===== src/rtl/sequenciador_pc.sv =====
// Multicycle fetch/decode sequencer driving the program-counter control inputs.
// One pc_control update per instruction; fetch timeout leads to a sticky fault.
//
// state    | meaning
// IDLE     | waiting for start
// FETCH    | imem_req high, waiting for imem_ack (bounded by TIMEOUT)
// DECODE   | one cycle, picks HALT or EXEC
// EXEC     | EXEC_CYCLES cycles, latches alu_zero / rs_data on the last one
// UPDATE   | one cycle, pc_control carries the selected code
// HALT     | halted, waits for start to skip the halt word
// FAULT    | absorbing until reset
module sequenciador_pc #(
  parameter int          EXEC_CYCLES = 1,
  parameter int          TIMEOUT     = 16,
  parameter logic [5:0]  HALT_OP     = 6'b111111
) (
  input  logic        i_clk,
  input  logic        i_rst_n,
  input  logic        i_start,
  output logic        o_imem_req,
  input  logic        i_imem_ack,
  input  logic [31:0] i_imem_data,
  input  logic        i_alu_zero,
  input  logic [31:0] i_rs_data,
  output logic [31:0] o_instr,
  output logic [2:0]  o_pc_control,
  output logic [25:0] o_jump_address,
  output logic [15:0] o_branch_offset,
  output logic [31:0] o_reg_address,
  output logic        o_halted,
  output logic        o_fault,
  output logic [2:0]  o_state
);

  typedef enum logic [2:0] {
    S_IDLE   = 3'd0,
    S_FETCH  = 3'd1,
    S_DECODE = 3'd2,
    S_EXEC   = 3'd3,
    S_UPDATE = 3'd4,
    S_HALT   = 3'd5,
    S_FAULT  = 3'd6
  } state_t;

  localparam int TW = (TIMEOUT > 1) ? $clog2(TIMEOUT) : 1;
  localparam int EW = (EXEC_CYCLES > 1) ? $clog2(EXEC_CYCLES) : 1;
  localparam logic [TW-1:0] TO_LOAD   = TW'(TIMEOUT - 1);
  localparam logic [EW-1:0] EXEC_LOAD = EW'(EXEC_CYCLES - 1);

  state_t        r_state, w_next;
  logic [31:0]   r_instr;
  logic [31:0]   r_reg_address;
  logic          r_zero;
  logic [TW-1:0] r_wait;
  logic [EW-1:0] r_exec;
  logic [5:0]    w_op, w_funct;
  logic [2:0]    w_pc_sel;

  assign w_op    = r_instr[31:26];
  assign w_funct = r_instr[5:0];

  always_ff @(posedge i_clk or negedge i_rst_n) begin
    if (!i_rst_n) begin
      r_state       <= S_IDLE;
      r_instr       <= '0;
      r_reg_address <= '0;
      r_zero        <= 1'b0;
      r_wait        <= TO_LOAD;
      r_exec        <= EXEC_LOAD;
    end else begin
      r_state <= w_next;
      // Fetch timer re-arms whenever we are outside FETCH.
      if (r_state != S_FETCH) begin
        r_wait <= TO_LOAD;
      end else if (i_imem_ack) begin
        r_instr <= i_imem_data;
      end else if (r_wait != '0) begin
        r_wait <= r_wait - 1'b1;
      end
      if (r_state == S_DECODE) begin
        r_exec <= EXEC_LOAD;
      end else if (r_state == S_EXEC) begin
        if (r_exec == '0) begin
          r_zero        <= i_alu_zero;
          r_reg_address <= i_rs_data;
        end else begin
          r_exec <= r_exec - 1'b1;
        end
      end
    end
  end

  always_comb begin
    w_next = r_state;
    case (r_state)
      S_IDLE:   if (i_start) w_next = S_FETCH;
      S_FETCH: begin
        if (i_imem_ack)        w_next = S_DECODE;
        else if (r_wait == '0) w_next = S_FAULT;
      end
      S_DECODE: w_next = (w_op == HALT_OP) ? S_HALT : S_EXEC;
      S_EXEC:   if (r_exec == '0) w_next = S_UPDATE;
      S_UPDATE: w_next = S_FETCH;
      S_HALT:   if (i_start) w_next = S_UPDATE;
      S_FAULT:  w_next = S_FAULT;
      default:  w_next = S_IDLE;
    endcase
  end

  // The halt word falls through to PC+4, which is exactly the skip we want on restart.
  always_comb begin
    w_pc_sel = 3'b001;
    case (w_op)
      6'b000100: w_pc_sel = r_zero ? 3'b010 : 3'b001;
      6'b000101: w_pc_sel = r_zero ? 3'b001 : 3'b010;
      6'b000010,
      6'b000011: w_pc_sel = 3'b011;
      6'b000000: w_pc_sel = (w_funct == 6'b001000) ? 3'b100 : 3'b001;
      default:   w_pc_sel = 3'b001;
    endcase
  end

  assign o_imem_req      = (r_state == S_FETCH);
  assign o_pc_control    = (r_state == S_UPDATE) ? w_pc_sel : 3'b000;
  assign o_instr         = r_instr;
  assign o_jump_address  = r_instr[25:0];
  assign o_branch_offset = r_instr[15:0];
  assign o_reg_address   = r_reg_address;
  assign o_halted        = (r_state == S_HALT);
  assign o_fault         = (r_state == S_FAULT);
  assign o_state         = r_state;

endmodule

===== config.mk =====
export PLATFORM = asap7
export DESIGN_NAME = sequenciador_pc
export DESIGN_NICKNAME = d
export VERILOG_FILES = /design/src/rtl/sequenciador_pc.sv
export SDC_FILE = /design/constraint.sdc
export NUM_CORES = 1
export LEC_CHECK = 0
export ABC_AREA = 0
export BUFFER_PORTS_ARGS = -buffer_cell BUFx4_ASAP7_75t_R
export CAP_MARGIN = 0
export CORE_MARGIN = 1
export CORE_UTILIZATION = 49
export CORNER = BC
export DETAILED_ROUTE_END_ITERATION = 6
export GPL_TIMING_DRIVEN = 0
export PLACE_DENSITY_LB_ADDON = 0.3
export SLEW_MARGIN = 20
export SYNTH_ARGS = -nofsm -noshare
export SYNTH_HDL_FRONTEND = slang
export SYNTH_SLANG_ARGS = --single-unit

===== constraint.sdc =====
# times in ps, capacitances in fF
create_clock -name i_clk -period 160 [get_ports i_clk]
set_input_delay 8 -clock i_clk [delete_from_list [all_inputs] [get_ports i_clk]]
set_output_delay 8 -clock i_clk [all_outputs]
set_load 0.5 [all_outputs]

## After elaboration in Yosys (flattened, before gate mapping)

Index checks and enable logic that the tools add are counted.

| cells by class | value |
|---|---|
| mux-type cells | 18 |
| add/sub/neg operators | 2 |
| reduce and logical (&&, ||, !) cells | 11 |
| shift operators | 0 |
| $mul | 0 |
| bitwise gates (word level) | 3 |
| magnitude comparators | 0 |
| divide/modulo/power cells | 0 |
| eq/ne operators | 18 |

Operators with widths:

| cell | number |
|---|---|
| $mux W3 | 8 |
| $pmux W3 S7 | 1 |
| $eq A6 B2 Y1 const B | 2 |
| $eq A6 B3 Y1 const B | 2 |
| $mux W4 | 3 |
| $pmux W3 S4 | 1 |
| $eq A3 B3 Y1 const B | 3 |
| $eq A3 B2 Y1 const B | 2 |
| $eq A6 B4 Y1 const B | 1 |
| $eq A6 B6 Y1 const B | 1 |
| $logic_not A6 Y1 | 1 |
| $ne A2 B2 Y1 const B | 3 |
| $ne A3 B1 Y1 const B | 2 |
| $logic_not A4 Y1 | 1 |
| $mux W2 | 2 |
| $reduce_and A2 Y1 | 2 |
| $reduce_and A4 Y1 | 1 |
| $reduce_bool A2 Y1 | 2 |
| $reduce_bool A4 Y1 | 1 |
| $sub A4 B1 Y4 const B | 1 |
| $eq A3 B1 Y1 const B | 1 |
| $logic_not A3 Y1 | 1 |
| $mux W1 | 3 |
| $not A1 Y1 | 3 |
| 4 further kinds | 4 |

| storage, ports and cells | value |
|---|---|
| latch bits | 0 |
| ROM bits | 0 |
| word-level logic and storage cells | 58 |
| input bits | 69 |
| memories kept | 0 |
| register bits | 73 |
| memory bits (writable) | 0 |
| output and inout bits | 115 |

## Logic depth before layout (Yosys ltp)

Gate-level depths: netlist of the first run.

| logic depth | value |
|---|---|
| depth after elaboration | 4 |
| gate-level depth with buffers | 6 |
| gate-level depth less buffers | 4 |

## Worst setup path after synthesis of the first run

No wires, ideal clock.

| path | value |
|---|---|
| path kind | register to register |
| start point | register r_state[1] (netlist: o_state[1]) |
| end point | register r_instr[3] (netlist: o_instr[3]) |
| library setup time | 14.6 ps |
| cell stages (with the launch flop) | 7 |
| path buffers | 2 |
| setup slack | 8.8 ps |
| arrival | 136.5 ps |
| clock period less this slack | 151.2 ps |
| required time | 145.4 ps |
| cell sequence | DFFASRHQNx1 > BUFx4f > AND2x4 > AND3x4 > BUFx6f > AND2x2 > AO21x2 |

| on the way | value |
|---|---|
| word-level cells in the longest chain between the ends | 3 |

Ends and longest elaborated chain:

| item | RTL line | source |
|---|---|---|
| start, declared | 50 | `state_t r_state, w_next;` |
| start signal, assigned | 71 | `r_state <= w_next;` |
| $ne A3 B1 Y1 | 73 | `if (r_state != S_FETCH) begin` |
| $not A1 Y1 (no source line) | -- |  |
| $reduce_and A2 Y1 (no source line) | -- |  |
| end signal, assigned | 76 | `r_instr <= i_imem_data;` |
| end, declared | 51 | `logic [31:0] r_instr;` |

Every way passes these cells.
A chain may end at the register's enable or synchronous reset.

## Worst setup path after layout of the first run

| path | value |
|---|---|
| start point | register r_instr[26] (netlist: o_instr[26]) |
| end point | output port o_pc_control[1] |

| on the way | value |
|---|---|
| word-level cells in the longest chain between the ends | 4 |
| elaborated cells on any way between the ends | 8 |
| classes of those cells | 4 x eq/ne; 2 x mux; 2 x reduce/logical |

Ends and longest elaborated chain:

| item | RTL line | source |
|---|---|---|
| $eq A6 B2 Y1 | 113 | `case (w_op)` |
| $reduce_or A2 Y1 | 113 |  |
| $pmux W3 S4 (*) | 113 |  |
| $mux W3 (*) | 124 | `assign o_pc_control = (r_state == S_UPDATE) ? w_pc_sel : 3'b000;` |
| end, declared | 26 | `output logic [2:0] o_pc_control,` |

Every way passes the cells marked *; elsewhere a longest branch is shown, timed or not.

==> results of run 1 <==
==> critical path, delay by kind of cell (launching register included) <==
family | cells | cell delay, ps
simple gates | 2 | 38
buf+inv | 1 | 13
xor+xnor | 1 | 29
compound gates | 1 | 12
flops | 1 | 52
==> sequential cells by signal, summed over array words and instances, names as in the netlist <==
| name | count |
|---|---|
| r_wait | 4 |
| r_zero | 1 |
| o_reg_address | 32 |
| o_state | 3 |
| o_instr | 32 |
==> cell type report <==
cell class / count / area, sq um
tie: 72 / 3.15
buffer: 60 / 5.93
multi-input combinational: 182 / 19.4
tap: 76 / 2.22
inverter: 73 / 3.41
clock buffer: 15 / 1.56
timing repair buffer: 369 / 34.7
clock inverter: 1 / 0.0875
fill: 285 / 7.98
sequential: 72 / 27.3
==> where the power goes <==
group	leakage (nW)	internal (mW)	switching [mW]
sequential	8.19	1.08	0.142
combinational	49.3	2.12	1.26
clock	1.23	0.221	0.251
==> path summary, 6_finish.rpt <==
check                                                      to  slack (ps)  cells past startpoint
min in group i_clk                         r_zero$_DFFE_PN0P_           4                      4
max in group asynchronous        o_reg_address[7]$_DFFE_PN0P_          90                      5
worst max register to register        o_instr[10]$_DFFE_PN0P_         -26                      7
worst min register to register  o_reg_address[11]$_DFFE_PN0P_          49                      2
worst max-delay path                          o_pc_control[1]         -41                      5
worst min-delay path                  o_instr[27]$_DFFE_PN0P_           3                      4
==> cell families after synthesis <==
family	synth area share
AO/OA/AOI/OAI	0.139
XOR/XNOR	0.00304
buffers and inverters	0.161
flip-flops	0.518
other	0.000829
AND/OR/NAND/NOR	0.178
==> metal layers <==
layer	up-vias	track usage
M1	2014	-
M2	3076	0.272
M3	724	0.312
M4	131	0.0492
M5	0	0.0460
M6	0	0
M7	-	0
==> stage by stage <==
step,hold slack (ps),worst slack (ps)
2_1_floorplan,-17.8,8.81
3_3_place_gp,30.3,0.175
3_5_place_dp,30.5,-0.978
4_1_cts,0.0157,-38.4
5_1_grt,1.06,-48.0
6_report,3.13,-41.0
==> cells in the mapped netlist, drive strengths merged <==
cell type,count,share of area
AND2,35,0.059
AND3,45,0.077
AND4,6,0.012
AO21,69,0.12
AOI211,1,0.0033
AOI22,1,0.0028
BUF,63,0.099
DFFASRHQN,72,0.52
INV,73,0.062
NAND2,5,0.0094
NOR2,1,0.0017
OA21,2,0.0039
OA211,1,0.0022
OAI21,2,0.0044
OR2,2,0.0033
OR3,5,0.0083
OR4,3,0.0058
OR5,1,0.0022
TIEHI,1,0.00083
XOR2,1,0.0030
==> what timing repair did <==
action,CTS,global route
resized for setup,96,47
hold buffers,131,7
setup buffers,24,14
pin swaps,43,28
endpoints found under the setup margin,61,82
gates cloned,8,6
hold endpoints to repair,135,17
==> flow_summary.yaml, run 1 <==
detailed_routing:
  dr.max_layer_used: "M5"
  post-route-drc-count: 0
  antenna_left: 0
  m2Wirelength_um: 566
  dr_total_vias: 5945
  drt_pre_antenna_iters: 4
  avgViaCountPerCell: 6.46
  drt_iter0_markers: 124
  routed_wl_mm: 2.16
  m3_length_mm: 1.15
  route.m4.wl_um: 333
  routedWlPerCell_um: 2.35
finish:
  layout-drive-gt1-share: 0.629
  final_common_cell: "BUFx2"
  fin_cells: 920
  antenna_cells: 0
  final_cell_mix: "BUFx2 (190), BUFx4 (175), DFFASRHQNx1 (72), TIEHIx1 (72), INVx1 (67)"
  design_area_sq_um: 97.8
  fin_util: 0.925
  area_growth_pct: 85.5
  finalNetCount: 908
clock_network:
  worstSkewPairLatency_ps: 47
  cts_made_buffers: 9
  path_clk_slew_ps: 28
  cts_root_buffer: "BUFx2"
  htreeDepth: 3
  cts.sinks: 72
  cts_tree: "built"
  clockBufferDepth: 2
yosys:
  synthCells: 389
  avgSynthCellArea_sq_um: 0.136
  ys_ff_latch: 72
  yosys_warnings: 1
  synth_sequential_area_ratio: 0.518
  synth_cell_types: 29
  syn_area_sq_um: 52.7
placed_design:
  place_hpwl_um: 959
  place_inst: 719
  place_congestion: 0.546
  place_area_sq_um: 76.7
  port_buffers: 183
setup_path:
  crit_required_ps: 152
  critPathCaptureType: "output port"
  critical_path.slowest_cell: "DFFASRHQNx1"
  crit_arrival_ps: 193
  r2r-start: "o_state[2]$_DFFE_PN0P_"
  cp-startpoint: "o_instr[26]$_DFFE_PN0P_"
  critical_path_class: "reg -> out"
  crit_fanout: 3
  start_kind: "flop"
  path_cells: "XOR2x2 > AND3x4 > AO21x1 > AND3x1 > BUFx4f"
  max_stage_delay_ps: 52
global_route:
  grt_max_degree: 54
  grt.overflow.total: 0
  grt_pass1_vias: 5450
  track_usage: 0.140
  grt_pass1_wl_mm: 2.71
die:
  rows: 38
  fp.coreArea_sq_um: 106
  fp.dieH_um: 12.4
  die_w_um: 12.4
  die_area_sq_um: 153
  start_util: 0.498
  io_pins: 184
timing:
  hold_viol: 0
  fin_skew_ps: 3.60
  finalSetupViolCount: 77
  period_needed_ps: 201
  relSlewSlack: 0.567
  fin_tns_setup_ps: -1511
  max_clock_freq_mhz: 4980
  fin_ws_ps: -41.0
  worst_pin_slew_ps: 139
  finalCritPeriodShare: 1.26
  report.final.slew_viol_count: 0
  rsz0062_at_grt: "true"
pwr:
  max-vdd-ir-drop_uv: 25200
  p_leak_nw: 58.7
  power.total_mw: 5.08
  p_per_area_nw_per_um2: 51900
worst_hold_path:
  worstHoldPathType: "in -> async"
job:
  drv_cap: 0
run_status:
  violations: "negative setup slack"
  status: "finished with violations"
Note: power is estimated with default switching activity, not from simulation.
==> run 2, diff against run 1 <==
--- a/config.mk
+++ b/config.mk
@@ -9,11 +9,13 @@
 export BUFFER_PORTS_ARGS = -buffer_cell BUFx4_ASAP7_75t_R
 export CAP_MARGIN = 0
 export CORE_MARGIN = 1
-export CORE_UTILIZATION = 49
+export CORE_UTILIZATION = 30
 export CORNER = BC
 export DETAILED_ROUTE_END_ITERATION = 6
 export GPL_TIMING_DRIVEN = 0
+export HOLD_SLACK_MARGIN = 15.0
 export PLACE_DENSITY_LB_ADDON = 0.3
+export SKIP_CTS_REPAIR_TIMING = 1
 export SLEW_MARGIN = 20
 export SYNTH_ARGS = -nofsm -noshare
 export SYNTH_HDL_FRONTEND = slang
==> run 2 against run 1 <==
Highest routed layer unchanged. Clock power is 1% higher. Critical path depth stayed put. Die area is 52% higher. Utilization is 36 points lower. Sequential power hardly changed. First-iteration DRC count is 32% lower. The run still ends with negative setup slack unresolved. Worst hold slack better by 9.1 ps.
==> flow_summary.yaml, run 2 (synthesis gave the netlist of run 1 again) <==
timing:
  finalSetupViolCount: 72
  worst_pin_slew_ps: 185
  finalCritPeriodShare: 1.26
  period_needed_ps: 202
  fin_ws_ps: -41.7
  fin_skew_ps: 2.79
  hold_viol: 0
  report.final.slew_viol_count: 0
  rsz0062_at_grt: "true"
  fin_tns_setup_ps: -886
  relSlewSlack: 0.421
  max_clock_freq_mhz: 4960
placed_design:
  place_inst: 739
  place_congestion: 0.555
  preCtsSetupSlack_ps: -3.71
  place_hpwl_mm: 1.03
  port_buffers: 183
finish:
  layout-drive-gt1-share: 0.625
  antenna_cells: 0
  final_cell_mix: "BUFx2 (204), BUFx4 (188), DFFASRHQNx1 (72), TIEHIx1 (72), INVx1 (70)"
  final_common_cell: "BUFx2"
  finalNetCount: 910
  area_growth_pct: 82.1
  fin_cells: 942
  n_fill_cell: 835
setup_path:
  reg2reg_depth: 7
  crit_required_ps: 152
  critPathCaptureType: "output port"
  r2r-start: "o_state[1]$_DFFE_PN0P_"
  crit_fanout: 2
  rrSetupSlack_ps: -15
  r2r-end: "o_instr[4]$_DFFE_PN0P_"
  start_kind: "flop"
  critical_path_class: "reg -> out"
  cp-startpoint: "r_zero$_DFFE_PN0P_"
  cp-endpoint: "o_pc_control[1]"
  crit_arrival_ps: 194
clock_network:
  path_clk_slew_ps: 17
  cts.sinks: 72
  cts_tree: "built"
  cts_root_buffer: "BUFx4"
  cts_made_buffers: 9
  htreeDepth: 3
  worstSkewPairLatency_ps: 46
  clockBufferDepth: 2
die:
  fp.dieH_um: 15.3
  fp.coreArea_sq_um: 171
  die_w_um: 15.3
  start_util: 0.308
  io_pins: 184
  die_area_sq_um: 233
  rows: 48
worst_hold_path:
  worstHoldPathType: "in -> reg"
  min_from: "i_rs_data[0]"
  hold_depth: 5
run_status:
  violations: "negative setup slack"
  status: "finished with violations"
job:
  drv_cap: 0
pwr:
  max-vdd-ir-drop_uv: 11900
  power.total_mw: 4.67
  p_per_area_nw_per_um2: 48700
  p_leak_nw: 54.6
global_route:
  grt_pass1_wl_mm: 2.01
  grt.overflow.total: 0
  grt_max_degree: 73
  grt_pass1_vias: 4153
  track_usage: 0.0685
detailed_routing:
  drt_pre_antenna_iters: 4
  m2Wirelength_um: 522
  m3_length_um: 749
  routedWlPerCell_um: 1.65
  post-route-drc-count: 0
  route.m4.wl_um: 166
  routed_wl_mm: 1.55
  dr_total_vias: 5126
  drt_iter0_markers: 84
  antenna_left: 0
  avgViaCountPerCell: 5.44
## run 2: worst min path at each step
| stage | end | slack [ps] |
|---|---|---|
| after floorplan | r_wait[0]$_DFFE_PN1P_ | -18 |
| after global placement | r_zero$_DFFE_PN0P_ | 30 |
| after detailed placement | r_zero$_DFFE_PN0P_ | 30 |
| after CTS | r_zero$_DFFE_PN0P_ | -22 |
| after global routing | o_reg_address[2]$_DFFE_PN0P_ | 10 |
| final | o_reg_address[0]$_DFFE_PN0P_ | 12 |
## run 2: report_power, final
part	switching, mW	internal [mW]
logic	1.06	1.93
clock network	0.237	0.240
registers	0.132	1.08
## run 2: critical path: stages (launching register included)
cell         delay, ps
DFFASRHQNx1         52
XOR2x2              30
AND3x4              21
AO21x1              12
AND3x1              19
BUFx4f              13
## run 2: through the flow
| step | hold slack (ps) | instance area, sq um | utilization |
|---|---|---|---|
| 2_1_floorplan | -17.8 | 55.8 | - |
| 3_3_place_gp | 30.4 | 77.3 | 0.451 |
| 3_5_place_dp | 30.1 | 77.3 | 0.451 |
| 4_1_cts | -21.5 | 79.1 | 0.461 |
| 5_1_grt | 9.58 | 96.0 | 0.560 |
| 6_report | 12.2 | 96.0 | 0.560 |
## run 2: layout make-up
cell class              count  area [sq um]  share of cell area
plain buffers              63          5.93              0.0618
clock buffers              14          1.59              0.0166
clock inverters             2         0.146             0.00152
inverters                  73          3.30              0.0343
multi-input cells         182          18.4               0.191
flip-flops and latches     72          27.3               0.284
well taps                  96          2.80              0.0292
tie cells                  72          3.15              0.0328
repair buffers            368          33.4               0.348
## run 2: metal layers
metal  share of wire  vias to the layer above  GRT usage
M1                 -                     2018          -
M2              0.34                     2657      0.146
M3              0.48                      339      0.122
M4              0.11                      112     0.0295
M5             0.072                        0     0.0441
M6                 0                        0          0
M7                 0                        -          0
==> run 3, diff against run 2 <==
--- a/config.mk
+++ b/config.mk
@@ -15,7 +15,6 @@
 export GPL_TIMING_DRIVEN = 0
 export HOLD_SLACK_MARGIN = 15.0
 export PLACE_DENSITY_LB_ADDON = 0.3
-export SKIP_CTS_REPAIR_TIMING = 1
 export SLEW_MARGIN = 20
 export SYNTH_ARGS = -nofsm -noshare
 export SYNTH_HDL_FRONTEND = slang
==> run 3 against run 2 <==
The run still ends with negative setup slack unresolved. Flip-flop and latch count stayed put. Critical endpoint unchanged. Final area is 7.0% higher. Clock-buffer cell count stayed put.
==> flow_summary.yaml, run 3 (synthesis gave the netlist of run 1 again) <==
run_status:
  status: "finished with violations"
  violations: "negative setup slack"
setup_path:
  crit_arrival_ps: 195
  critical_path_class: "reg -> out"
  crit_fanout: 2
  crit_required_ps: 152
  critPathCaptureType: "output port"
  r2r-start: "o_state[1]$_DFFE_PN0P_"
  start_kind: "flop"
  cp-startpoint: "r_zero$_DFFE_PN0P_"
pwr:
  seqPwrFrac: 0.248
  switching_power_mw: 1.50
  p_clk_frac: 0.098
  cell_internal_pwr_mw: 3.38
  switching_share: 0.307
  max-vdd-ir-drop_uv: 12200
  p_leak_nw: 61.4
  pwr-share-comb: 0.654
  p_per_area_nw_per_um2: 47500
timing:
  report.final.slew_viol_count: 0
  rsz0062_at_grt: "true"
  finalCritPeriodShare: 1.27
  relSlewSlack: 0.850
  fin_ws_ps: -42.9
  fin_skew_ps: 3.15
  worst_pin_slew_ps: 47.9
  hold_ws_ps: 17.6
  max_clock_freq_mhz: 4930
  finalSetupViolCount: 70
  period_needed_ps: 203
  hold_viol: 0
placed_design:
  place_hpwl_mm: 1.03
  place_congestion: 0.555
  port_buffers: 183
die:
  fp.dieH_um: 15.3
  rows: 48
  start_util: 0.308
  die_w_um: 15.3
  io_pins: 184
  fp.coreArea_sq_um: 171
  die_area_sq_um: 233
job:
  drv_cap: 0
clock_network:
  cts_root_buffer: "BUFx4"
  cts_tree: "built"
  clockBufferDepth: 2
  htreeDepth: 3
  cts_made_buffers: 9
  cts.sinks: 72
  worstSkewPairLatency_ps: 47
  path_clk_slew_ps: 17
detailed_routing:
  dr_total_vias: 5523
  post-route-drc-count: 0
  m2Wirelength_um: 551
  m3_length_um: 886
  routed_wl_mm: 1.73
  antenna_left: 0
  avgViaCountPerCell: 5.53
  drt_iter0_markers: 99
  route.m4.wl_um: 190
  drt_pre_antenna_iters: 5
  routedWlPerCell_um: 1.74
finish:
  fin_util: 0.599
  final_common_cell: "BUFx2"
  final_cell_mix: "BUFx2 (253), BUFx4 (184), DFFASRHQNx1 (72), TIEHIx1 (72), INVx1 (70)"
  area_growth_pct: 94.8
  layout-drive-gt1-share: 0.649
  antenna_cells: 0
  finalNetCount: 966
global_route:
  grt_pass1_vias: 5388
  grt_pass1_wl_mm: 2.52
  grt.overflow.total: 0
  track_usage: 0.0852
  grt_max_degree: 69
worst_hold_path:
  min_from: "i_alu_zero"
  worstHoldPathType: "in -> reg"
run 3: worst max-delay path, stage by stage (launching register included):
cell and delay [ps]:
DFFASRHQNx1 52, XOR2x2 30, AND3x4 21, AO21x1 12, AND3x1 20, BUFx4f 13
run 3: routing by layer:
| metal | part of all wire | GRT usage | vias up |
|---|---|---|---|
| M1 | - | - | 2129 |
| M2 | 0.32 | 0.170 | 2904 |
| M3 | 0.51 | 0.178 | 373 |
| M4 | 0.11 | 0.0306 | 117 |
| M5 | 0.059 | 0.0366 | 0 |
| M6 | 0 | 0 | 0 |
| M7 | 0 | 0 | - |
run 3: worst paths after layout:
check,slack (ps),endpoint,depth (start not counted)
max reg2reg,-19,o_instr[4]$_DFFE_PN0P_,7
max,-43,o_pc_control[1],5
min in group asynchronous,23,r_wait[2]$_DFFE_PN1P_,6
min,18,r_zero$_DFFE_PN0P_,5
max in group asynchronous,59,o_instr[31]$_DFFE_PN0P_,8
min reg2reg,48,o_reg_address[7]$_DFFE_PN0P_,2
run 3: stage by stage:
stage	setup TNS, ps	area [sq um]	setup slack (ps)	cells	power (mW)
global route	-1412	103	-50.1	998	5.04
finish	-1063	103	-42.9	998	4.88
global placement	-20.5	77.3	-1.43	739	3.68
floorplan	0	55.8	8.81	460	2.60
detailed placement	-66.7	77.3	-3.71	739	3.71
CTS	-1262	97.4	-44.0	950	4.80
run 3: repair_timing:
action / 4_1_cts / 5_1_grt
endpoints found under the setup margin: 64 / 77
resized for setup: 100 / 33
pin swaps: 37 / 27
setup buffers: 22 / 2
hold buffers: 159 / 48
endpoints found under the hold margin: 141 / 48
gates cloned: 14 / 0
run 3: power by group through the flow:
stage	registers [mW]	logic, mW	clock network (mW)
after CTS	1.20	3.11	0.484
after floorplan	1.21	1.39	0
after detailed placement	1.23	2.48	0
final	1.21	3.19	0.478
after global routing	1.22	3.31	0.508
after global placement	1.22	2.46	0
run 3: final cells by class:
cell class / count / area, sq um
Multi-Input combinational cell: 181 / 19.1
Inverter: 73 / 3.35
Timing Repair Buffer: 428 / 39.4
Sequential cell: 72 / 27.3
Clock inverter: 2 / 0.146
Fill cell: 770 / 68.7
Clock buffer: 14 / 1.59
Buffer: 60 / 5.90
Tap cell: 96 / 2.80
Tie cell: 72 / 3.15
